--- src/rtl/hex_pkg.sv ---
// ---------------------------------------------------------------------------
// hex_pkg
//   Shared constants and types for the hex display / console blocks.
//
//   Contents:
//     ASCII_*      byte values used when rendering hex digits and line endings
//     hex_state_e  2-bit state encoding of the hex character serializer
//     cnt_width()  width of a digit counter that must hold 0 .. digits-1
// ---------------------------------------------------------------------------
package hex_pkg;

    localparam logic [7:0] ASCII_CR   = 8'h0D;
    localparam logic [7:0] ASCII_LF   = 8'h0A;
    localparam logic [7:0] ASCII_0    = 8'h30;
    localparam logic [7:0] ASCII_A_UC = 8'h41;
    localparam logic [7:0] ASCII_A_LC = 8'h61;

    // IDLE  : waiting for a word
    // DIGIT : offering hex digits, MSB nibble first
    // CR/LF : offering the line terminator bytes
    typedef enum logic [1:0] {
        ST_IDLE  = 2'd0,
        ST_DIGIT = 2'd1,
        ST_CR    = 2'd2,
        ST_LF    = 2'd3
    } hex_state_e;

    // A single-digit record still needs a 1-bit counter; $clog2(1) is 0.
    function automatic int cnt_width(input int digits);
        return (digits > 1) ? $clog2(digits) : 1;
    endfunction

endpackage

--- src/rtl/nibble_to_ascii.sv ---
// ---------------------------------------------------------------------------
// nibble_to_ascii
//   Combinational conversion of one 4-bit value to its ASCII hex digit.
//   The mapping is total: every nibble 0-F has a printable character.
//
//   Parameters:
//     UPPERCASE  1: 10-15 -> 'A'-'F' (8'h41-46); 0: 'a'-'f' (8'h61-66)
//
//   Ports:
//     nibble  in  4  value to convert
//     ascii   out 8  ASCII character for nibble
// ---------------------------------------------------------------------------
module nibble_to_ascii
    import hex_pkg::*;
#(
    parameter bit UPPERCASE = 1'b1
) (
    input  logic [3:0] nibble,
    output logic [7:0] ascii
);

    localparam logic [7:0] ALPHA_BASE = UPPERCASE ? ASCII_A_UC : ASCII_A_LC;

    always_comb begin
        ascii = ASCII_0;
        if (nibble < 4'd10) begin
            ascii = ASCII_0 + {4'h0, nibble};
        end else begin
            // Offset from the letter base so 10 lands on 'A' / 'a'.
            ascii = ALPHA_BASE + {4'h0, nibble} - 8'd10;
        end
    end

endmodule

--- src/rtl/hex_char_serializer.sv ---
// ---------------------------------------------------------------------------
// hex_char_serializer
//   Converts an N-bit word into a stream of ASCII hex digits, one byte per
//   output handshake, most significant nibble first, optionally followed by
//   CR LF. Intended to sit between a status/trace word source and a UART TX
//   byte FIFO.
//
//   Handshakes (both sides): a transfer happens on a rising clk edge where
//   valid && ready are both high. A source holding valid must keep its data
//   stable until the transfer. This block never makes a ready depend
//   combinationally on the matching valid, and once out_valid is raised,
//   out_char / out_last / out_valid hold until out_ready is seen.
//
//   Parameters:
//     N               word width, multiple of 4, >= 4
//     APPEND_NEWLINE  1: follow the digits with 8'h0D 8'h0A
//     UPPERCASE       1: A-F uppercase, 0: lowercase
//
//   Ports:
//     clk        in   1  rising-edge clock
//     rst_n      in   1  asynchronous active-low reset
//     in_valid   in   1  in_data holds a word to convert
//     in_ready   out  1  idle, can accept a word
//     in_data    in   N  word to convert
//     out_valid  out  1  out_char holds a valid byte
//     out_ready  in   1  downstream takes out_char this cycle
//     out_char   out  8  ASCII byte offered
//     out_last   out  1  out_char is the final byte of the record
//     busy       out  1  a word is captured and not fully emitted
//     dbg_state  out  2  current FSM state (hex_state_e encoding)
// ---------------------------------------------------------------------------
module hex_char_serializer
    import hex_pkg::*;
#(
    parameter int N              = 32,
    parameter bit APPEND_NEWLINE = 1'b1,
    parameter bit UPPERCASE      = 1'b1
) (
    input  logic         clk,
    input  logic         rst_n,
    input  logic         in_valid,
    output logic         in_ready,
    input  logic [N-1:0] in_data,
    output logic         out_valid,
    input  logic         out_ready,
    output logic [7:0]   out_char,
    output logic         out_last,
    output logic         busy,
    output logic [1:0]   dbg_state
);

    localparam int              DIGITS   = N / 4;
    localparam int              CW       = cnt_width(DIGITS);
    localparam logic [CW-1:0]   CNT_LOAD = CW'(DIGITS - 1);

    // Reject illegal widths at elaboration rather than emitting garbage.
    if ((N % 4) != 0 || N < 4) begin : g_bad_width
        $error("hex_char_serializer: N must be a multiple of 4 and >= 4");
    end

    hex_state_e     state_q;
    hex_state_e     state_d;
    logic [N-1:0]   shreg_q;
    logic [CW-1:0]  cnt_q;
    logic [7:0]     digit_char;
    logic           last_digit;
    logic           accept;
    logic           advance;

    // The digit shown is always the top nibble of the captured word, so the
    // output path starts at registers only.
    nibble_to_ascii #(
        .UPPERCASE (UPPERCASE)
    ) u_nibble_to_ascii (
        .nibble (shreg_q[N-1 -: 4]),
        .ascii  (digit_char)
    );

    assign last_digit = (cnt_q == '0);
    assign accept     = in_valid && (state_q == ST_IDLE);
    // Shift only on a digit handshake that is not the final digit; after the
    // final digit the counter stays at zero, so it never wraps.
    assign advance    = (state_q == ST_DIGIT) && out_ready && !last_digit;

    // -----------------------------------------------------------------------
    // State register
    // -----------------------------------------------------------------------
    always_ff @(posedge clk or negedge rst_n) begin
        if (!rst_n) begin
            state_q <= ST_IDLE;
        end else begin
            state_q <= state_d;
        end
    end

    // -----------------------------------------------------------------------
    // Next-state logic
    // -----------------------------------------------------------------------
    always_comb begin
        state_d = state_q;
        case (state_q)
            ST_IDLE: begin
                if (in_valid) begin
                    state_d = ST_DIGIT;
                end
            end
            ST_DIGIT: begin
                if (out_ready && last_digit) begin
                    state_d = APPEND_NEWLINE ? ST_CR : ST_IDLE;
                end
            end
            ST_CR: begin
                if (out_ready) begin
                    state_d = ST_LF;
                end
            end
            ST_LF: begin
                if (out_ready) begin
                    state_d = ST_IDLE;
                end
            end
            default: begin
                state_d = ST_IDLE;
            end
        endcase
    end

    // -----------------------------------------------------------------------
    // Output decode (registered state only)
    // -----------------------------------------------------------------------
    always_comb begin
        out_valid = 1'b0;
        out_char  = 8'h00;
        out_last  = 1'b0;
        case (state_q)
            ST_IDLE: begin
                out_valid = 1'b0;
            end
            ST_DIGIT: begin
                out_valid = 1'b1;
                out_char  = digit_char;
                out_last  = last_digit && (APPEND_NEWLINE == 1'b0);
            end
            ST_CR: begin
                out_valid = 1'b1;
                out_char  = ASCII_CR;
            end
            ST_LF: begin
                out_valid = 1'b1;
                out_char  = ASCII_LF;
                out_last  = 1'b1;
            end
            default: begin
                out_valid = 1'b0;
            end
        endcase
    end

    assign in_ready  = (state_q == ST_IDLE);
    assign busy      = (state_q != ST_IDLE);
    assign dbg_state = state_q;

    // -----------------------------------------------------------------------
    // Shift register and digit counter
    // -----------------------------------------------------------------------
    always_ff @(posedge clk or negedge rst_n) begin
        if (!rst_n) begin
            shreg_q <= '0;
            cnt_q   <= '0;
        end else if (accept) begin
            shreg_q <= in_data;
            cnt_q   <= CNT_LOAD;
        end else if (advance) begin
            shreg_q <= shreg_q << 4;
            cnt_q   <= cnt_q - CW'(1);
        end
    end

endmodule

--- config.mk ---
export PLATFORM = asap7
export DESIGN_NAME = hex_char_serializer
export DESIGN_NICKNAME = d
export VERILOG_FILES = /design/src/rtl/hex_pkg.sv /design/src/rtl/nibble_to_ascii.sv /design/src/rtl/hex_char_serializer.sv
export SDC_FILE = /design/constraint.sdc
export NUM_CORES = 1
export LEC_CHECK = 0
export BUFFER_PORTS_ARGS = -buffer_cell BUFx4_ASAP7_75t_R
export CAP_MARGIN = 0
export CORE_ASPECT_RATIO = 1.5
export CORE_MARGIN = 1.5
export CORE_UTILIZATION = 60
export CORNER = TC
export CTS_CLUSTER_SIZE = 30
export DETAILED_ROUTE_END_ITERATION = 8
export GPL_ROUTABILITY_DRIVEN = 1
export GPL_TIMING_DRIVEN = 0
export PLACE_DENSITY = 0.87
export SYNTH_ARGS = -nofsm -noshare
export SYNTH_HDL_FRONTEND = slang
export SYNTH_SLANG_ARGS = --single-unit
--- constraint.sdc ---
# times in ps, capacitances in fF
create_clock -name clk -period 360 [get_ports clk]
set_input_delay 18 -clock clk [delete_from_list [all_inputs] [get_ports clk]]
set_output_delay 18 -clock clk [all_outputs]
set_load 1 [all_outputs]
Word level (Yosys, flattened, before mapping)
Index checks and enable logic that the tools add are counted.
{"block": "word_totals", "elab_cells": 39, "ff_bits": 37, "out_inout_bits": 14}
{"block": "classes", "reduce_logical": 11, "n_lt_le_gt_ge": 1, "n_eq_ne": 7, "muxes": 13, "add_sub_neg": 4}
{"cell": "32-bit 2-to-1 mux", "n": 2}
{"cell": "8-bit case mux with 3 select lines", "n": 1}
{"cell": "7-bit by 4-bit adder with 8-bit output (first input constant)", "n": 1}
{"cell": "2-bit 2-to-1 mux", "n": 4}
{"cell": "8-bit 2-to-1 mux", "n": 1}
{"cell": "2-bit case mux with 4 select lines", "n": 1}
{"cell": "8-bit by 4-bit subtractor with 8-bit output (second input constant)", "n": 1}
{"cell": "6-bit by 4-bit adder with 7-bit output (first input constant)", "n": 1}
{"cell": "3-bit 2-to-1 mux", "n": 2}
{"cell": "2-bit inequality test (second input constant)", "n": 3}
{"cell": "2-bit equality test (second input constant)", "n": 2}
{"cell": "1-bit logical AND", "n": 4}
{"cell": "4-bit < comparator (second input constant)", "n": 1}
{"cell": "4-bit AND reduction", "n": 1}
{"cell": "2-bit nonzero test", "n": 2}
{"cell": "3-bit zero test", "n": 1}
{"cell": "3-bit OR reduction", "n": 1}
{"cell": "3-bit by 1-bit subtractor with 3-bit output (second input constant)", "n": 1}
{"cell": "2-bit by 1-bit equality test with 1-bit output (second input constant)", "n": 1}
{"cell": "2-bit zero test", "n": 1}
{"cell": "2-bit by 1-bit inequality test with 1-bit output (second input constant)", "n": 1}
{"cell": "1-bit case mux with 2 select lines", "n": 1}
{"cell": "1-bit zero test", "n": 1}
{"cell": "1-bit 2-to-1 mux", "n": 1}

Depth between registers and ports, before layout
Gate-level depths: netlist (run 1).
{"block": "depth", "depth_word": 5, "mapped_depth": 7, "depth_no_buf": 4}

Hierarchy
Synthesis (run 1) repeated with hierarchy kept, for this count alone.
{"block": "hier_totals", "hier_cells": 271, "area_unflattened_um2": 35.211}
{"mod": "hex_char_serializer", "cells_per_inst": 256, "n_inst": 1, "area_per_inst_um2": 33.884}
{"mod": "nibble_to_ascii", "cells_per_inst": 15, "n_inst": 1, "area_per_inst_um2": 1.327}

Worst setup path after synthesis (run 1)
OpenSTA, ideal clock, no wires.
{"block": "synth_path", "path_type": "flip-flop to flip-flop", "startpoint": "register state_q[0] (netlist: dbg_state[0])", "endpoint": "register cnt_q[0]", "stages_incl_launch_ff": 8, "arrival_ps": 213.7, "setup_slack_ps": 121.3, "period_less_slack_ps": 238.7, "setup_ps": 25.0, "cell_sequence": "DFFASRHQNx1 BUFx12f INVx8 AND4x1 BUFx6f BUFx12f XOR2x2 NAND2x1"}
{"block": "synth_between", "elab_chain_len": 4, "word_cells_on_any_way": 7, "cone_classes": "1 x eq/ne; 1 x mux; 5 x reduce/logical"}
{"item": "from (decl)", "line_no": "hex_char_serializer.sv:61", "rtl": "hex_state_e state_q;"}
{"item": "from (signal assigned)", "line_no": "hex_char_serializer.sv:92", "rtl": "state_q <= state_d;"}
{"item": "2-bit by 1-bit equality test with 1-bit output", "line_no": "hex_char_serializer.sv:83", "rtl": "assign advance = (state_q == ST_DIGIT) && out_ready && !last_digit;"}
{"item": "1-bit logical AND (2 in a row)", "line_no": "hex_char_serializer.sv:83"}
{"item": "2-bit nonzero test (no line)"}
{"item": "to (signal assigned)", "line_no": "hex_char_serializer.sv:175", "rtl": "cnt_q <= cnt_q - CW'(1);"}
{"item": "to (decl)", "line_no": "hex_char_serializer.sv:64", "rtl": "logic [CW-1:0] cnt_q;"}
Parallel ways exist; a longest one is shown, timed or not.
A chain may end at the register's enable or synchronous reset.

Worst setup path in the final report (run 1)
{"block": "layout_path", "startpoint": "register state_q[1] (netlist: dbg_state[1])", "endpoint": "output port out_char[0]"}
{"block": "layout_between", "elab_chain_len": 2, "word_cells_on_any_way": 4, "cone_classes": "3 x eq/ne; 1 x mux"}
{"item": "2-bit equality test / 2-bit by 1-bit equality test with 1-bit output (equally long branches)", "line_no": "hex_char_serializer.sv:135", "rtl": "case (state_q)"}
{"item": "8-bit case mux with 3 select lines (*)", "line_no": "hex_char_serializer.sv:135"}
{"item": "to (decl)", "line_no": "hex_char_serializer.sv:46", "rtl": "output logic [7:0] out_char,"}
Every way passes the cells marked *; elsewhere a longest branch is shown, timed or not.

==> results of run 1 <==
==> registers in the layout, summed over array words and instances, names as in the netlist <==
name	cells
cnt_q	3
dbg_state	2
shreg_q	32
==> area by class of cell <==
| class | instances | area (um2) |
|---|---|---|
| inverters | 32 | 1.50 |
| plain buffers | 19 | 2.48 |
| repair buffers | 82 | 7.38 |
| multi-input cells | 132 | 13.0 |
| well taps | 64 | 1.87 |
| fillers | 220 | 7.61 |
| tie cells | 38 | 1.66 |
| clock buffers | 7 | 0.744 |
| clock inverters | 1 | 0.102 |
| flip-flops and latches | 37 | 14.0 |
==> metrics by stage <==
step | hold WS (ps) | cells
final | 2.47 | 412
after global routing | 1.51 | 412
after CTS | 2.02 | 412
after floorplan | -3.16 | 258
after detailed placement | 38.5 | 370
after global placement | 39.0 | 370
==> report_power, final <==
group          switching [mW]  total (mW)  internal (mW)
clock network          0.0420      0.0788         0.0368
registers              0.0496       0.256          0.207
logic                   0.162       0.405          0.243
==> routing by layer <==
| metal | vias up | share of wire [%] | GRT usage [%] |
|---|---|---|---|
| M7 | - | 0 | 0 |
| M5 | 0 | 3.6 | 2.67 |
| M4 | 26 | 8.4 | 2.28 |
| M2 | 1291 | 32 | 15.5 |
| M1 | 942 | - | - |
| M3 | 159 | 55 | 18.5 |
| M6 | 0 | 0 | 0 |
==> logic make-up after synthesis <==
family                 share of synthesized area (%)
AND/OR/NAND/NOR                                 24.2
buffers and inverters                           12.8
AO/OA/AOI/OAI                                   16.1
flip-flops                                      45.1
XOR/XNOR                                        1.55
other                                          0.281
==> layout by cell type, fill, tap and decap left out, types with 2 or more instances in the layout <==
master                   netlist  final
BUFx4_ASAP7_75t_R              0     48
OAI21x1_ASAP7_75t_R            5      5
AO21x1_ASAP7_75t_R             6      6
NOR2x1_ASAP7_75t_R             6      6
OA211x2_ASAP7_75t_R           29     29
BUFx12f_ASAP7_75t_R            4      4
BUFx2_ASAP7_75t_R              8     47
OA21x2_ASAP7_75t_R             5      5
BUFx6f_ASAP7_75t_R             4      4
DFFASRHQNx1_ASAP7_75t_R       37     37
TIEHIx1_ASAP7_75t_R            1     37
INVx1_ASAP7_75t_R             31     31
AND3x1_ASAP7_75t_R             7      7
NAND2x1_ASAP7_75t_R           32     32
XNOR2x2_ASAP7_75t_R            2      2
BUFx3_ASAP7_75t_R              3      3
OR3x1_ASAP7_75t_R             29     29
AND2x2_ASAP7_75t_R             4      4
==> how the worst max path moves through the flow <==
stage | slack, ps | end | startpoint
floorplan | 121 | cnt_q[0]$_DFFE_PN0P_ | dbg_state[0]$_DFFE_PN0P_
global placement | 109 | shreg_q[13]$_DFFE_PN0P_ | dbg_state[0]$_DFFE_PN0P_
detailed placement | 107 | shreg_q[6]$_DFFE_PN0P_ | dbg_state[0]$_DFFE_PN0P_
CTS | 81 | out_char[0] | dbg_state[1]$_DFFE_PN0P_
global route | 71 | out_char[0] | dbg_state[1]$_DFFE_PN0P_
finish | 82 | out_char[0] | dbg_state[1]$_DFFE_PN0P_
==> worst max-delay path, cell delays in order, from the launching register on <==
cell                     delay [ps]
DFFASRHQNx1_ASAP7_75t_R          86
BUFx2_ASAP7_75t_R                46
AND2x2_ASAP7_75t_R               27
AO21x1_ASAP7_75t_R               20
BUFx4_ASAP7_75t_R                26
==> synthesized netlist by cell type, types with 5 or more instances <==
cell type                 n  area (um2)
DFFASRHQNx1_ASAP7_75t_R  37        14.0
NAND2x1_ASAP7_75t_R      32        2.80
INVx1_ASAP7_75t_R        31        1.36
OA211x2_ASAP7_75t_R      29        3.38
OR3x1_ASAP7_75t_R        29        2.54
BUFx2_ASAP7_75t_R         8       0.583
AND3x1_ASAP7_75t_R        7       0.612
AO21x1_ASAP7_75t_R        6       0.525
NOR2x1_ASAP7_75t_R        6       0.525
OA21x2_ASAP7_75t_R        5       0.510
OAI21x1_ASAP7_75t_R       5       0.583
==> qor.json, run 1 <==
{
  "clock_tree": {
    "cts.sinks": 37,
    "cts_repair_resize_count": 0,
    "worstSkewPairLatency_ps": 54,
    "cts_root_buf": "BUFx2_ASAP7_75t_R",
    "cts-hold-fix-buffers": 34,
    "clk_pin_slew_ps": 37,
    "post_cts.repair.setup_buffers": 0,
    "cts_max_level": 2,
    "cts_buffer_depth": 2,
    "clock_tree_from_tritoncts": "done",
    "cts_inserted_buffers": 5
  },
  "yosys": {
    "synth_cell_type_count": 26,
    "yosysWarningCount": 1,
    "seq_area_frac_synth_pct": 45.1,
    "async_flop_share_pct": 100,
    "avgSynthCellArea_um2": 0.140,
    "synth-main-ff-cell": "DFFASRHQNx1_ASAP7_75t_R",
    "mappedNetlistArea_um2": 31.1,
    "ys_ff_latch": 37,
    "post_synthesis_instance_total": 222
  },
  "floorplanning": {
    "die_area_um2": 105,
    "initial_utilization_pct": 61.7,
    "num_rows": 32,
    "ioPinCount": 50,
    "die_w_um": 8.88,
    "core_area_um2": 50.4,
    "floorplan_die_height_um": 11.8
  },
  "setup_path": {
    "criticalPathCategory": "flip-flop to output port",
    "crit_path_max_fanout": 10,
    "r2r_setup_slack_ps": 96,
    "worst_ep_required_time_ps": 342,
    "crit_path_end_kind": "output port",
    "rr_endpoint": "shreg_q[5]$_DFFE_PN0P_",
    "timing.reg2reg.worst_path_depth": 6,
    "cp_data_arrival_time_ps": 260,
    "critPathLaunchType": "flip-flop",
    "rr_startpoint": "dbg_state[0]$_DFFE_PN0P_"
  },
  "timing": {
    "finalSetupViolCount": 0,
    "worst_slew_pin_slew_ps": 161,
    "final.setup.worst_slack_ps": 81.8,
    "fmaxAchievable_mhz": 3590,
    "finClkSkew_ps": 5.23,
    "grt_setup_unrepaired": "no",
    "final-hold-violation-count": 0,
    "layout_min_cycle_time_ps": 278,
    "timing.final.crit_share_pct": 77.3,
    "setup-tns-final_ps": 0,
    "slew_violations": 0,
    "slew_headroom_pct": 49.7
  },
  "flow_run": {
    "cap_violations": 0
  },
  "routing": {
    "remaining_drc_errors": 0,
    "routed_wire_length_per_instance_um": 1.62,
    "m4_wirelength_um": 56,
    "vias": 2418,
    "drt_pass1_iterations": 4,
    "dr.first_iter.drc_count": 31,
    "avgViaCountPerCell": 5.87,
    "drt.antenna.violating_nets": 0,
    "detail_route.wirelength_um": 668,
    "m2Wirelength_um": 217,
    "detailroute.wirelength.m3_um": 370
  },
  "place": {
    "place_hpwl_um": 493,
    "detailedPlace.worstSlack_ps": 107,
    "buffers_added_on_ports": 48,
    "post_place_cell_area_um2": 39.5,
    "global_placer_s_final_weighted_congestion": 0.511
  },
  "final_layout": {
    "final_nets": 383,
    "n_antenna_cell": 0,
    "final_layout_size_suffix_gt1_share_pct": 44.0,
    "final_design_area_no_fill_um2": 42.8,
    "utilization_pct": 84.9,
    "areaGrowthSynthToFinish_pct": 37.5
  },
  "global_route": {
    "wire_length_of_the_first_global_routing_pass_um": 1090,
    "largest_net_degree_at_the_start_of_global_routing": 38,
    "grt_pass1_vias": 2391,
    "grtUsageTotal_pct": 8.06,
    "grt-ovfl-total": 0
  },
  "run_status": {
    "status": "finished, final reports clean"
  },
  "hold_path": {
    "hold_class": "primary input to flip-flop",
    "hold_end": "dbg_state[1]$_DFFE_PN0P_",
    "hold_path_startpoint": "out_ready",
    "holdPathStages": 3
  },
  "power_and_ir_drop": {
    "cellPowerDensity_nw_per_um2": 17300,
    "vdd.ir_drop.worst_mv": 10.1,
    "leak_nw": 32.2,
    "design_power_total_mw": 0.740
  }
}
Note: power is estimated with default switching activity, not from simulation.
==> run 2: changes to the inputs <==
--- a/config.mk
+++ b/config.mk
@@ -9,13 +9,13 @@
 export CAP_MARGIN = 0
 export CORE_ASPECT_RATIO = 1.5
 export CORE_MARGIN = 1.5
-export CORE_UTILIZATION = 60
+export CORE_UTILIZATION = 55
 export CORNER = TC
 export CTS_CLUSTER_SIZE = 30
 export DETAILED_ROUTE_END_ITERATION = 8
 export GPL_ROUTABILITY_DRIVEN = 1
 export GPL_TIMING_DRIVEN = 0
-export PLACE_DENSITY = 0.87
+export PLACE_DENSITY = 0.81
 export SYNTH_ARGS = -nofsm -noshare
 export SYNTH_HDL_FRONTEND = slang
 export SYNTH_SLANG_ARGS = --single-unit
==> constraint.sdc (replaced) <==
# times in ps, capacitances in fF
create_clock -name clk -period 260 [get_ports clk]
set_input_delay 13 -clock clk [delete_from_list [all_inputs] [get_ports clk]]
set_output_delay 13 -clock clk [all_outputs]
set_load 1 [all_outputs]
==> run 2 against run 1 <==
Net effect:
- count of clock-buffer cells in the layout unchanged
- combinational power up 40%
- largest power group unchanged
- final area increased by 0.89%
- sequential power is 38% higher
- critical path type is now flip-flop to flip-flop
- worst hold slack improved by 3.4 ps
- non-clock buffer count is 7 higher
- die area is 6.4% higher
- critical path depth is 2 higher
- utilization shrank 5.5 points
- first-iteration DRC count is 100% higher
- cell count rose by 1.9%
==> qor.json, run 2 (synthesis gave the netlist of run 1 again) <==
{
  "final_layout": {
    "largest_register_ff_count": {"value": 32, "change": "unchanged"},
    "registers.top_by_ff_count": "shreg_q",
    "final_cell_mix": "BUFx2_ASAP7_75t_R (53), BUFx4_ASAP7_75t_R (48), DFFASRHQNx1_ASAP7_75t_R (37), TIEHIx1_ASAP7_75t_R (37), NAND2x1_ASAP7_75t_R (32)",
    "final_nets": {"value": 390, "change": "+1.8%"},
    "final_layout_size_suffix_gt1_share": {"value": 45.2, "unit": "%", "change": "+1.2 points"},
    "areaGrowthSynthToFinish_pct": 38.7,
    "final_design_area_no_fill": {"value": 43.2, "unit": "um2", "change": "+0.89%"},
    "utilization": {"value": 79.4, "unit": "%", "change": "-5.5 points"},
    "stdcell_count": {"value": 420, "change": "+1.9%"},
    "mostFrequentLayoutCell": "BUFx2_ASAP7_75t_R",
    "n_antenna_cell": {"value": 0, "change": "unchanged"},
    "layout.filler_cells": {"value": 264, "change": "+20%"}
  },
  "setup_path": {
    "critical_path.cell_chain": "BUFx12f > AND2x4 > NAND2x1 > BUFx3 > BUFx2 > OA211x2",
    "critPathLaunchType": "flip-flop",
    "critical_path.n_buffers_inverters": {"value": 3, "change": "+1"},
    "cp_data_arrival_time": {"value": 295, "unit": "ps", "change": "+35 ps"},
    "rr_endpoint": "shreg_q[9]$_DFFE_PN0P_",
    "crit_path_max_fanout": {"value": 10, "change": "unchanged"},
    "timing.critical_path.slowest_stage_cell": "DFFASRHQNx1_ASAP7_75t_R",
    "worst_ep_required_time": {"value": 295, "unit": "ps", "change": "-47 ps"},
    "rr_startpoint": "dbg_state[0]$_DFFE_PN0P_",
    "cpLargestDelayFamily": "buffers and inverters",
    "timing.reg2reg.worst_path_depth": {"value": 6, "change": "unchanged"},
    "r2r_setup_slack": {"value": 0.5, "unit": "ps", "change": "-96 ps"},
    "criticalPathCategory": "flip-flop to flip-flop",
    "delay_contributed_by_the_slowest_stage_of_the_critical_path": {"value": 73, "unit": "ps", "change": "-13 ps"},
    "crit_path_end_kind": "flip-flop"
  },
  "routing": {
    "drt.antenna.violating_nets": {"value": 0, "change": "unchanged"},
    "vias": {"value": 2449, "change": "+1.3%"},
    "avgViaCountPerCell": {"value": 5.83, "change": "-0.65%"},
    "m2Wirelength": {"value": 223, "unit": "um", "change": "+2.8%"},
    "drt_pass1_iterations": {"value": 4, "change": "unchanged"},
    "m4_wirelength": {"value": 58, "unit": "um", "change": "+3.6%"},
    "routed_wire_length_per_instance": {"value": 1.58, "unit": "um", "change": "-2.6%"},
    "detail_route.wirelength": {"value": 663, "unit": "um", "change": "-0.75%"},
    "detailroute.wirelength.m3": {"value": 353, "unit": "um", "change": "-4.6%"},
    "dr.first_iter.drc_count": {"value": 63, "change": "+100%"},
    "remaining_drc_errors": {"value": 0, "change": "unchanged"}
  },
  "timing": {
    "layout_min_cycle_time_ps": 260,
    "finalSetupViolCount": {"value": 0, "change": "unchanged"},
    "final-hold-violation-count": {"value": 0, "change": "unchanged"},
    "timing.final.crit_share_pct": 99.8,
    "worst_slew_pin_slew": {"value": 162, "unit": "ps", "change": "+0.973 ps"},
    "finClkSkew": {"value": 4.51, "unit": "ps", "change": "-0.723 ps"},
    "setup-tns-final": {"value": 0, "unit": "ps", "change": "unchanged"},
    "slew_violations": {"value": 0, "change": "unchanged"},
    "grt_setup_unrepaired": "yes",
    "fmaxAchievable_mhz": 3850,
    "slew_headroom": {"value": 49.4, "unit": "%", "change": "-0.30 points"}
  },
  "floorplanning": {
    "die_w": {"value": 9.14, "unit": "um", "change": "+3.0%"},
    "num_rows": {"value": 33, "change": "+3.1%"},
    "initial_utilization": {"value": 57.2, "unit": "%", "change": "-4.5 points"},
    "floorplan_die_height": {"value": 12.2, "unit": "um", "change": "+3.3%"},
    "ioPinCount": {"value": 50, "change": "unchanged"},
    "core_area": {"value": 54.4, "unit": "um2", "change": "+7.9%"},
    "die_area": {"value": 112, "unit": "um2", "change": "+6.4%"}
  },
  "hold_path": {
    "hold_end": "dbg_state[0]$_DFFE_PN0P_",
    "hold_class": "primary input to flip-flop",
    "holdPathStages": {"value": 4, "change": "+1"},
    "hold_path_startpoint": "in_valid"
  },
  "clock_tree": {
    "cts_root_buf": "BUFx2_ASAP7_75t_R",
    "clock_tree_from_tritoncts": "done",
    "cts_max_level": {"value": 2, "change": "unchanged"},
    "cts.sinks": {"value": 37, "change": "unchanged"},
    "worstSkewPairLatency": {"value": 52, "unit": "ps", "change": "about the same"},
    "cts_inserted_buffers": {"value": 5, "change": "unchanged"},
    "clk_pin_slew": {"value": 32, "unit": "ps", "change": "-5 ps"},
    "cts_buffer_depth": {"value": 2, "change": "unchanged"}
  },
  "power_and_ir_drop": {
    "leak": {"value": 32.5, "unit": "nW", "change": "+0.95%"},
    "vdd.ir_drop.worst": {"value": 4.51, "unit": "mV", "change": "-56%"},
    "cellPowerDensity": {"value": 23400, "unit": "nW/um2", "change": "+35%"},
    "design_power_total": {"value": 1.01, "unit": "mW", "change": "+36%"}
  },
  "global_route": {
    "grt-ovfl-total": {"value": 0, "change": "unchanged"},
    "grtUsageTotal": {"value": 7.39, "unit": "%", "change": "-0.67 points"},
    "wire_length_of_the_first_global_routing_pass": {"value": 1100, "unit": "um", "change": "+0.27%"},
    "grt_pass1_vias": {"value": 2353, "change": "-1.6%"},
    "largest_net_degree_at_the_start_of_global_routing": {"value": 38, "change": "unchanged"}
  },
  "place": {
    "post_place_cell_area": {"value": 39.5, "unit": "um2", "change": "+0.15%"},
    "buffers_added_on_ports": {"value": 48, "change": "unchanged"},
    "place_hpwl": {"value": 477, "unit": "um", "change": "-3.2%"},
    "global_placer_s_final_weighted_congestion": {"value": 0.506, "change": "-0.86%"},
    "dpl.cell_count": {"value": 372, "change": "+0.54%"}
  },
  "flow_run": {
    "cap_violations": {"value": 0, "change": "unchanged"}
  },
  "run_status": {
    "status": "finished, final reports clean"
  }
}
## run 2: layout make-up
type	instances	area, um2	share of cell area (%)
repair buffers	89	7.92	18.3
clock buffers	7	0.612	1.42
flip-flops and latches	37	14.0	32.5
tie cells	38	1.66	3.85
inverters	32	1.50	3.48
multi-input cells	132	13.0	30.2
well taps	66	1.92	4.46
plain buffers	19	2.48	5.74
## run 2: timing repair
action                                  in CTS  in global routing
endpoints found under the setup margin       5                 22
pin swaps                                    0                  1
hold endpoints to repair                    69                  5
resized for setup                            0                  1
cloned                                       0                  0
setup buffers                                2                  0
hold buffers                                34                  5
## run 2: how the worst max path moves through the flow
stage	startpoint	end	slack, ps	depth (start not counted)
after detailed placement	dbg_state[0]$_DFFE_PN0P_	shreg_q[15]$_DFFE_PN0P_	9	6
final	dbg_state[0]$_DFFE_PN0P_	shreg_q[9]$_DFFE_PN0P_	0.5	6
after global placement	dbg_state[0]$_DFFE_PN0P_	cnt_q[0]$_DFFE_PN0P_	9	7
after CTS	dbg_state[0]$_DFFE_PN0P_	shreg_q[15]$_DFFE_PN0P_	0.4	6
after global routing	dbg_state[0]$_DFFE_PN0P_	shreg_q[15]$_DFFE_PN0P_	-5	6
after floorplan	dbg_state[0]$_DFFE_PN0P_	cnt_q[0]$_DFFE_PN0P_	21	7
## run 2: per-layer routing
| layer | track usage [%] | share of wire, % |
|---|---|---|
| M3 | 15.6 | 53 |
| M6 | 0 | 0 |
| M4 | 2.21 | 8.7 |
| M5 | 2.53 | 4.2 |
| M7 | 0 | 0 |
| M2 | 15.5 | 34 |
## run 2: power breakdown
part / internal [mW] / switching [mW]
clock network: 0.0363 / 0.0534
registers: 0.287 / 0.0650
logic: 0.342 / 0.227
total: 0.665 / 0.345
## run 2: worst register-to-register path, delay by kind of cell (launching register included)
kind            cells  stage delay, ps
buf+inv             3             100
flops               1              73
simple gates        2              36
compound gates      1              34
## run 2: through the flow
| stage | setup slack (ps) | hold WS (ps) |
|---|---|---|
| floorplan | 21.3 | -8.16 |
| global placement | 9.37 | 34.3 |
| detailed placement | 8.68 | 33.7 |
| CTS | 0.425 | 1.21 |
| global route | -5.23 | 5.01 |
| finish | 0.458 | 5.91 |
==> run 3: changes to the inputs <==
--- a/config.mk
+++ b/config.mk
@@ -5,14 +5,15 @@
 export SDC_FILE = /design/constraint.sdc
 export NUM_CORES = 1
 export LEC_CHECK = 0
-export BUFFER_PORTS_ARGS = -buffer_cell BUFx4_ASAP7_75t_R
 export CAP_MARGIN = 0
 export CORE_ASPECT_RATIO = 1.5
 export CORE_MARGIN = 1.5
-export CORE_UTILIZATION = 55
+export CORE_UTILIZATION = 63
 export CORNER = TC
+export CTS_CLUSTER_DIAMETER = 5
 export CTS_CLUSTER_SIZE = 30
 export DETAILED_ROUTE_END_ITERATION = 8
+export DONT_BUFFER_PORTS = 1
 export GPL_ROUTABILITY_DRIVEN = 1
 export GPL_TIMING_DRIVEN = 0
 export PLACE_DENSITY = 0.81
==> run 3 against run 2 <==
Net effect:
- clock power up 4.1%
- utilization up 6.4 points
- register-to-register slack better by 5 ps
- power down 3.9%
- sequential share of layout area up 1.6 points
- critical path type unchanged
- largest cell class unchanged
==> qor.json, run 3 (synthesis gave the netlist of run 1 again) <==
{
  "run_status": {
    "status": "finished, final reports clean"
  },
  "final_layout": {
    "registers.top_by_ff_count": "shreg_q",
    "utilization": {"value": 85.8, "unit": "%", "change": "+6.4 points"},
    "areaGrowthSynthToFinish_pct": 32.1,
    "largest_register_ff_count": {"value": 32, "change": "unchanged"},
    "final_design_area_no_fill": {"value": 41.1, "unit": "um2", "change": "-4.7%"},
    "final_cell_mix": "BUFx2_ASAP7_75t_R (91), DFFASRHQNx1_ASAP7_75t_R (37), TIEHIx1_ASAP7_75t_R (37), NAND2x1_ASAP7_75t_R (32), INVx1_ASAP7_75t_R (31)",
    "stdcell_count": {"value": 409, "change": "-2.6%"},
    "final_layout_size_suffix_gt1_share": {"value": 43.8, "unit": "%", "change": "-1.4 points"},
    "n_antenna_cell": {"value": 0, "change": "unchanged"},
    "mostFrequentLayoutCell": "BUFx2_ASAP7_75t_R",
    "final_nets": {"value": 382, "change": "-2.1%"}
  },
  "routing": {
    "detailroute.wirelength.m3": {"value": 370, "unit": "um", "change": "+4.8%"},
    "routed_wire_length_per_instance": {"value": 1.68, "unit": "um", "change": "+6.7%"},
    "drt.antenna.violating_nets": {"value": 0, "change": "unchanged"},
    "remaining_drc_errors": {"value": 0, "change": "unchanged"},
    "vias": {"value": 2526, "change": "+3.1%"},
    "m4_wirelength": {"value": 73, "unit": "um", "change": "+26%"},
    "drt_pass1_iterations": {"value": 3, "change": "-1"},
    "dr.first_iter.drc_count": {"value": 52, "change": "-17%"},
    "detail_route.wirelength": {"value": 689, "unit": "um", "change": "+3.9%"},
    "avgViaCountPerCell": {"value": 6.18, "change": "+5.9%"},
    "m2Wirelength": {"value": 215, "unit": "um", "change": "-3.6%"}
  },
  "place": {
    "buffers_added_on_ports": {"value": 0, "change": "-100%"},
    "global_placer_s_final_weighted_congestion": {"value": 0.559, "change": "+10%"},
    "post_place_cell_area": {"value": 34.5, "unit": "um2", "change": "-13%"},
    "dpl.cell_count": {"value": 320, "change": "-14%"},
    "place_hpwl": {"value": 451, "unit": "um", "change": "-5.5%"}
  },
  "clock_tree": {
    "clock_tree_from_tritoncts": "done",
    "clk_pin_slew": {"value": 36, "unit": "ps", "change": "+4 ps"},
    "cts_root_buf": "BUFx2_ASAP7_75t_R",
    "cts_buffer_depth": {"value": 2, "change": "unchanged"},
    "cts.sinks": {"value": 37, "change": "unchanged"},
    "worstSkewPairLatency": {"value": 53, "unit": "ps", "change": "about the same"},
    "cts_max_level": {"value": 2, "change": "unchanged"},
    "cts_inserted_buffers": {"value": 5, "change": "unchanged"}
  },
  "timing": {
    "layout_min_cycle_time": {"value": 254, "unit": "ps", "change": "-5.17 ps"},
    "grt_setup_unrepaired": "yes",
    "worst_slew_pin_slew": {"value": 160, "unit": "ps", "change": "-2.25 ps"},
    "finClkSkew": {"value": 3.96, "unit": "ps", "change": "-0.550 ps"},
    "slew_headroom": {"value": 50.1, "unit": "%", "change": "+0.70 points"},
    "worst_hold_slack": {"value": 1.28, "unit": "ps", "change": "-4.62 ps"},
    "final-hold-violation-count": {"value": 0, "change": "unchanged"},
    "finalSetupViolCount": {"value": 0, "change": "unchanged"},
    "timing.final.crit_share": {"value": 97.8, "unit": "%", "change": "-2.0 points"},
    "slew_violations": {"value": 0, "change": "unchanged"},
    "fmaxAchievable": {"value": 3930, "unit": "MHz", "change": "+2.0%"}
  },
  "global_route": {
    "grtUsageTotal": {"value": 8.27, "unit": "%", "change": "+0.88 points"},
    "grt-ovfl-total": {"value": 0, "change": "unchanged"},
    "wire_length_of_the_first_global_routing_pass": {"value": 1110, "unit": "um", "change": "+1.0%"},
    "largest_net_degree_at_the_start_of_global_routing": {"value": 38, "change": "unchanged"},
    "grt_pass1_vias": {"value": 2430, "change": "+3.3%"}
  },
  "floorplanning": {
    "floorplan_die_height": {"value": 11.6, "unit": "um", "change": "-5.0%"},
    "die_w": {"value": 8.74, "unit": "um", "change": "-4.4%"},
    "num_rows": {"value": 31, "change": "-6.1%"},
    "ioPinCount": {"value": 50, "change": "unchanged"},
    "core_area": {"value": 47.9, "unit": "um2", "change": "-12%"},
    "initial_utilization": {"value": 64.9, "unit": "%", "change": "+7.7 points"},
    "die_area": {"value": 101, "unit": "um2", "change": "-9.2%"}
  },
  "power_and_ir_drop": {
    "vdd.ir_drop.worst": {"value": 12.4, "unit": "mV", "change": "+180%"},
    "cellPowerDensity": {"value": 23600, "unit": "nW/um2", "change": "+0.83%"},
    "leak": {"value": 29.2, "unit": "nW", "change": "-10%"}
  },
  "flow_run": {
    "cap_violations": {"value": 0, "change": "unchanged"}
  },
  "setup_path": {
    "critical_path_destination": "shreg_q[17]$_DFFE_PN0P_",
    "rr_endpoint": "shreg_q[17]$_DFFE_PN0P_",
    "worst_ep_required_time": {"value": 297, "unit": "ps", "change": "+2 ps"},
    "crit_path_max_fanout": {"value": 10, "change": "unchanged"},
    "criticalPathCategory": "flip-flop to flip-flop",
    "cp_data_arrival_time": {"value": 292, "unit": "ps", "change": "-3 ps"},
    "r2r_setup_slack": {"value": 6, "unit": "ps", "change": "+5 ps"},
    "rr_startpoint": "cnt_q[1]$_DFFE_PN0P_",
    "crit_path_end_kind": "flip-flop",
    "critPathLaunchType": "flip-flop",
    "timing.reg2reg.worst_path_depth": {"value": 6, "change": "unchanged"},
    "crit_path_start": "cnt_q[1]$_DFFE_PN0P_"
  },
  "hold_path": {
    "hold_class": "primary input to flip-flop"
  }
}
[run 3: worst min path at each step]
stage                startpoint                  endpoint  cells past startpoint
finish              in_data[31]   shreg_q[31]$_DFFE_PN0P_                      3
global route        in_data[27]   shreg_q[27]$_DFFE_PN0P_                      3
detailed placement        rst_n  dbg_state[0]$_DFFE_PN0P_                      0
global placement          rst_n  dbg_state[0]$_DFFE_PN0P_                      0
CTS                 in_data[14]   shreg_q[14]$_DFFE_PN0P_                      3
floorplan                 rst_n      cnt_q[0]$_DFFE_PN0P_                      0
[run 3: layer usage]
layer  track usage (%)  share of wire [%]  vias up
M1                   -                  -      940
M2                16.3                 31     1364
M3                18.4                 54      193
M4                2.76                 11       29
M5                2.67                4.4        0
M6                   0                  0        0
M7                   0                  0        -
[run 3: cell type report]
type	instances	area, um2
Clock inverter	1	0.0729
Inverter	32	1.50
Sequential cell	37	14.0
Fill cell	184	6.79
Timing Repair Buffer	81	5.93
Buffer	19	2.48
Tie cell	38	1.66
Multi-Input combinational cell	132	13.0
Tap cell	62	1.81
Clock buffer	7	0.612
[run 3: power breakdown]
part / internal (mW) / switching, mW / leakage (nW)
registers: 0.286 / 0.0681 / 6.84
clock network: 0.0378 / 0.0556 / 0.725
logic: 0.299 / 0.224 / 21.6
[run 3: timing repair]
item / in CTS / in global routing
endpoints found under the setup margin: 0 / 26
endpoints found under the hold margin: 73 / 4
hold buffers: 75 / 4
gates resized for setup: 0 / 3
setup buffers: 0 / 2
[run 3: through the flow]
step / setup WS (ps) / power, mW / setup TNS, ps
2_1_floorplan: 21.3 / 0.791 / 0
3_3_place_gp: 9.92 / 0.830 / 0
3_5_place_dp: 8.23 / 0.836 / 0
4_1_cts: 1.91 / 0.958 / 0
5_1_grt: -0.141 / 0.999 / -0.141
6_report: 5.63 / 0.970 / 0
[run 3: critical path, cell delays in order, from the launching register on]
cell and delay [ps]:
DFFASRHQNx1_ASAP7_75t_R 80, NAND3x1_ASAP7_75t_R 28, AND4x1_ASAP7_75t_R 36, BUFx6f_ASAP7_75t_R 27, BUFx12f_ASAP7_75t_R 22, OR3x1_ASAP7_75t_R 17
OA211x2_ASAP7_75t_R 28
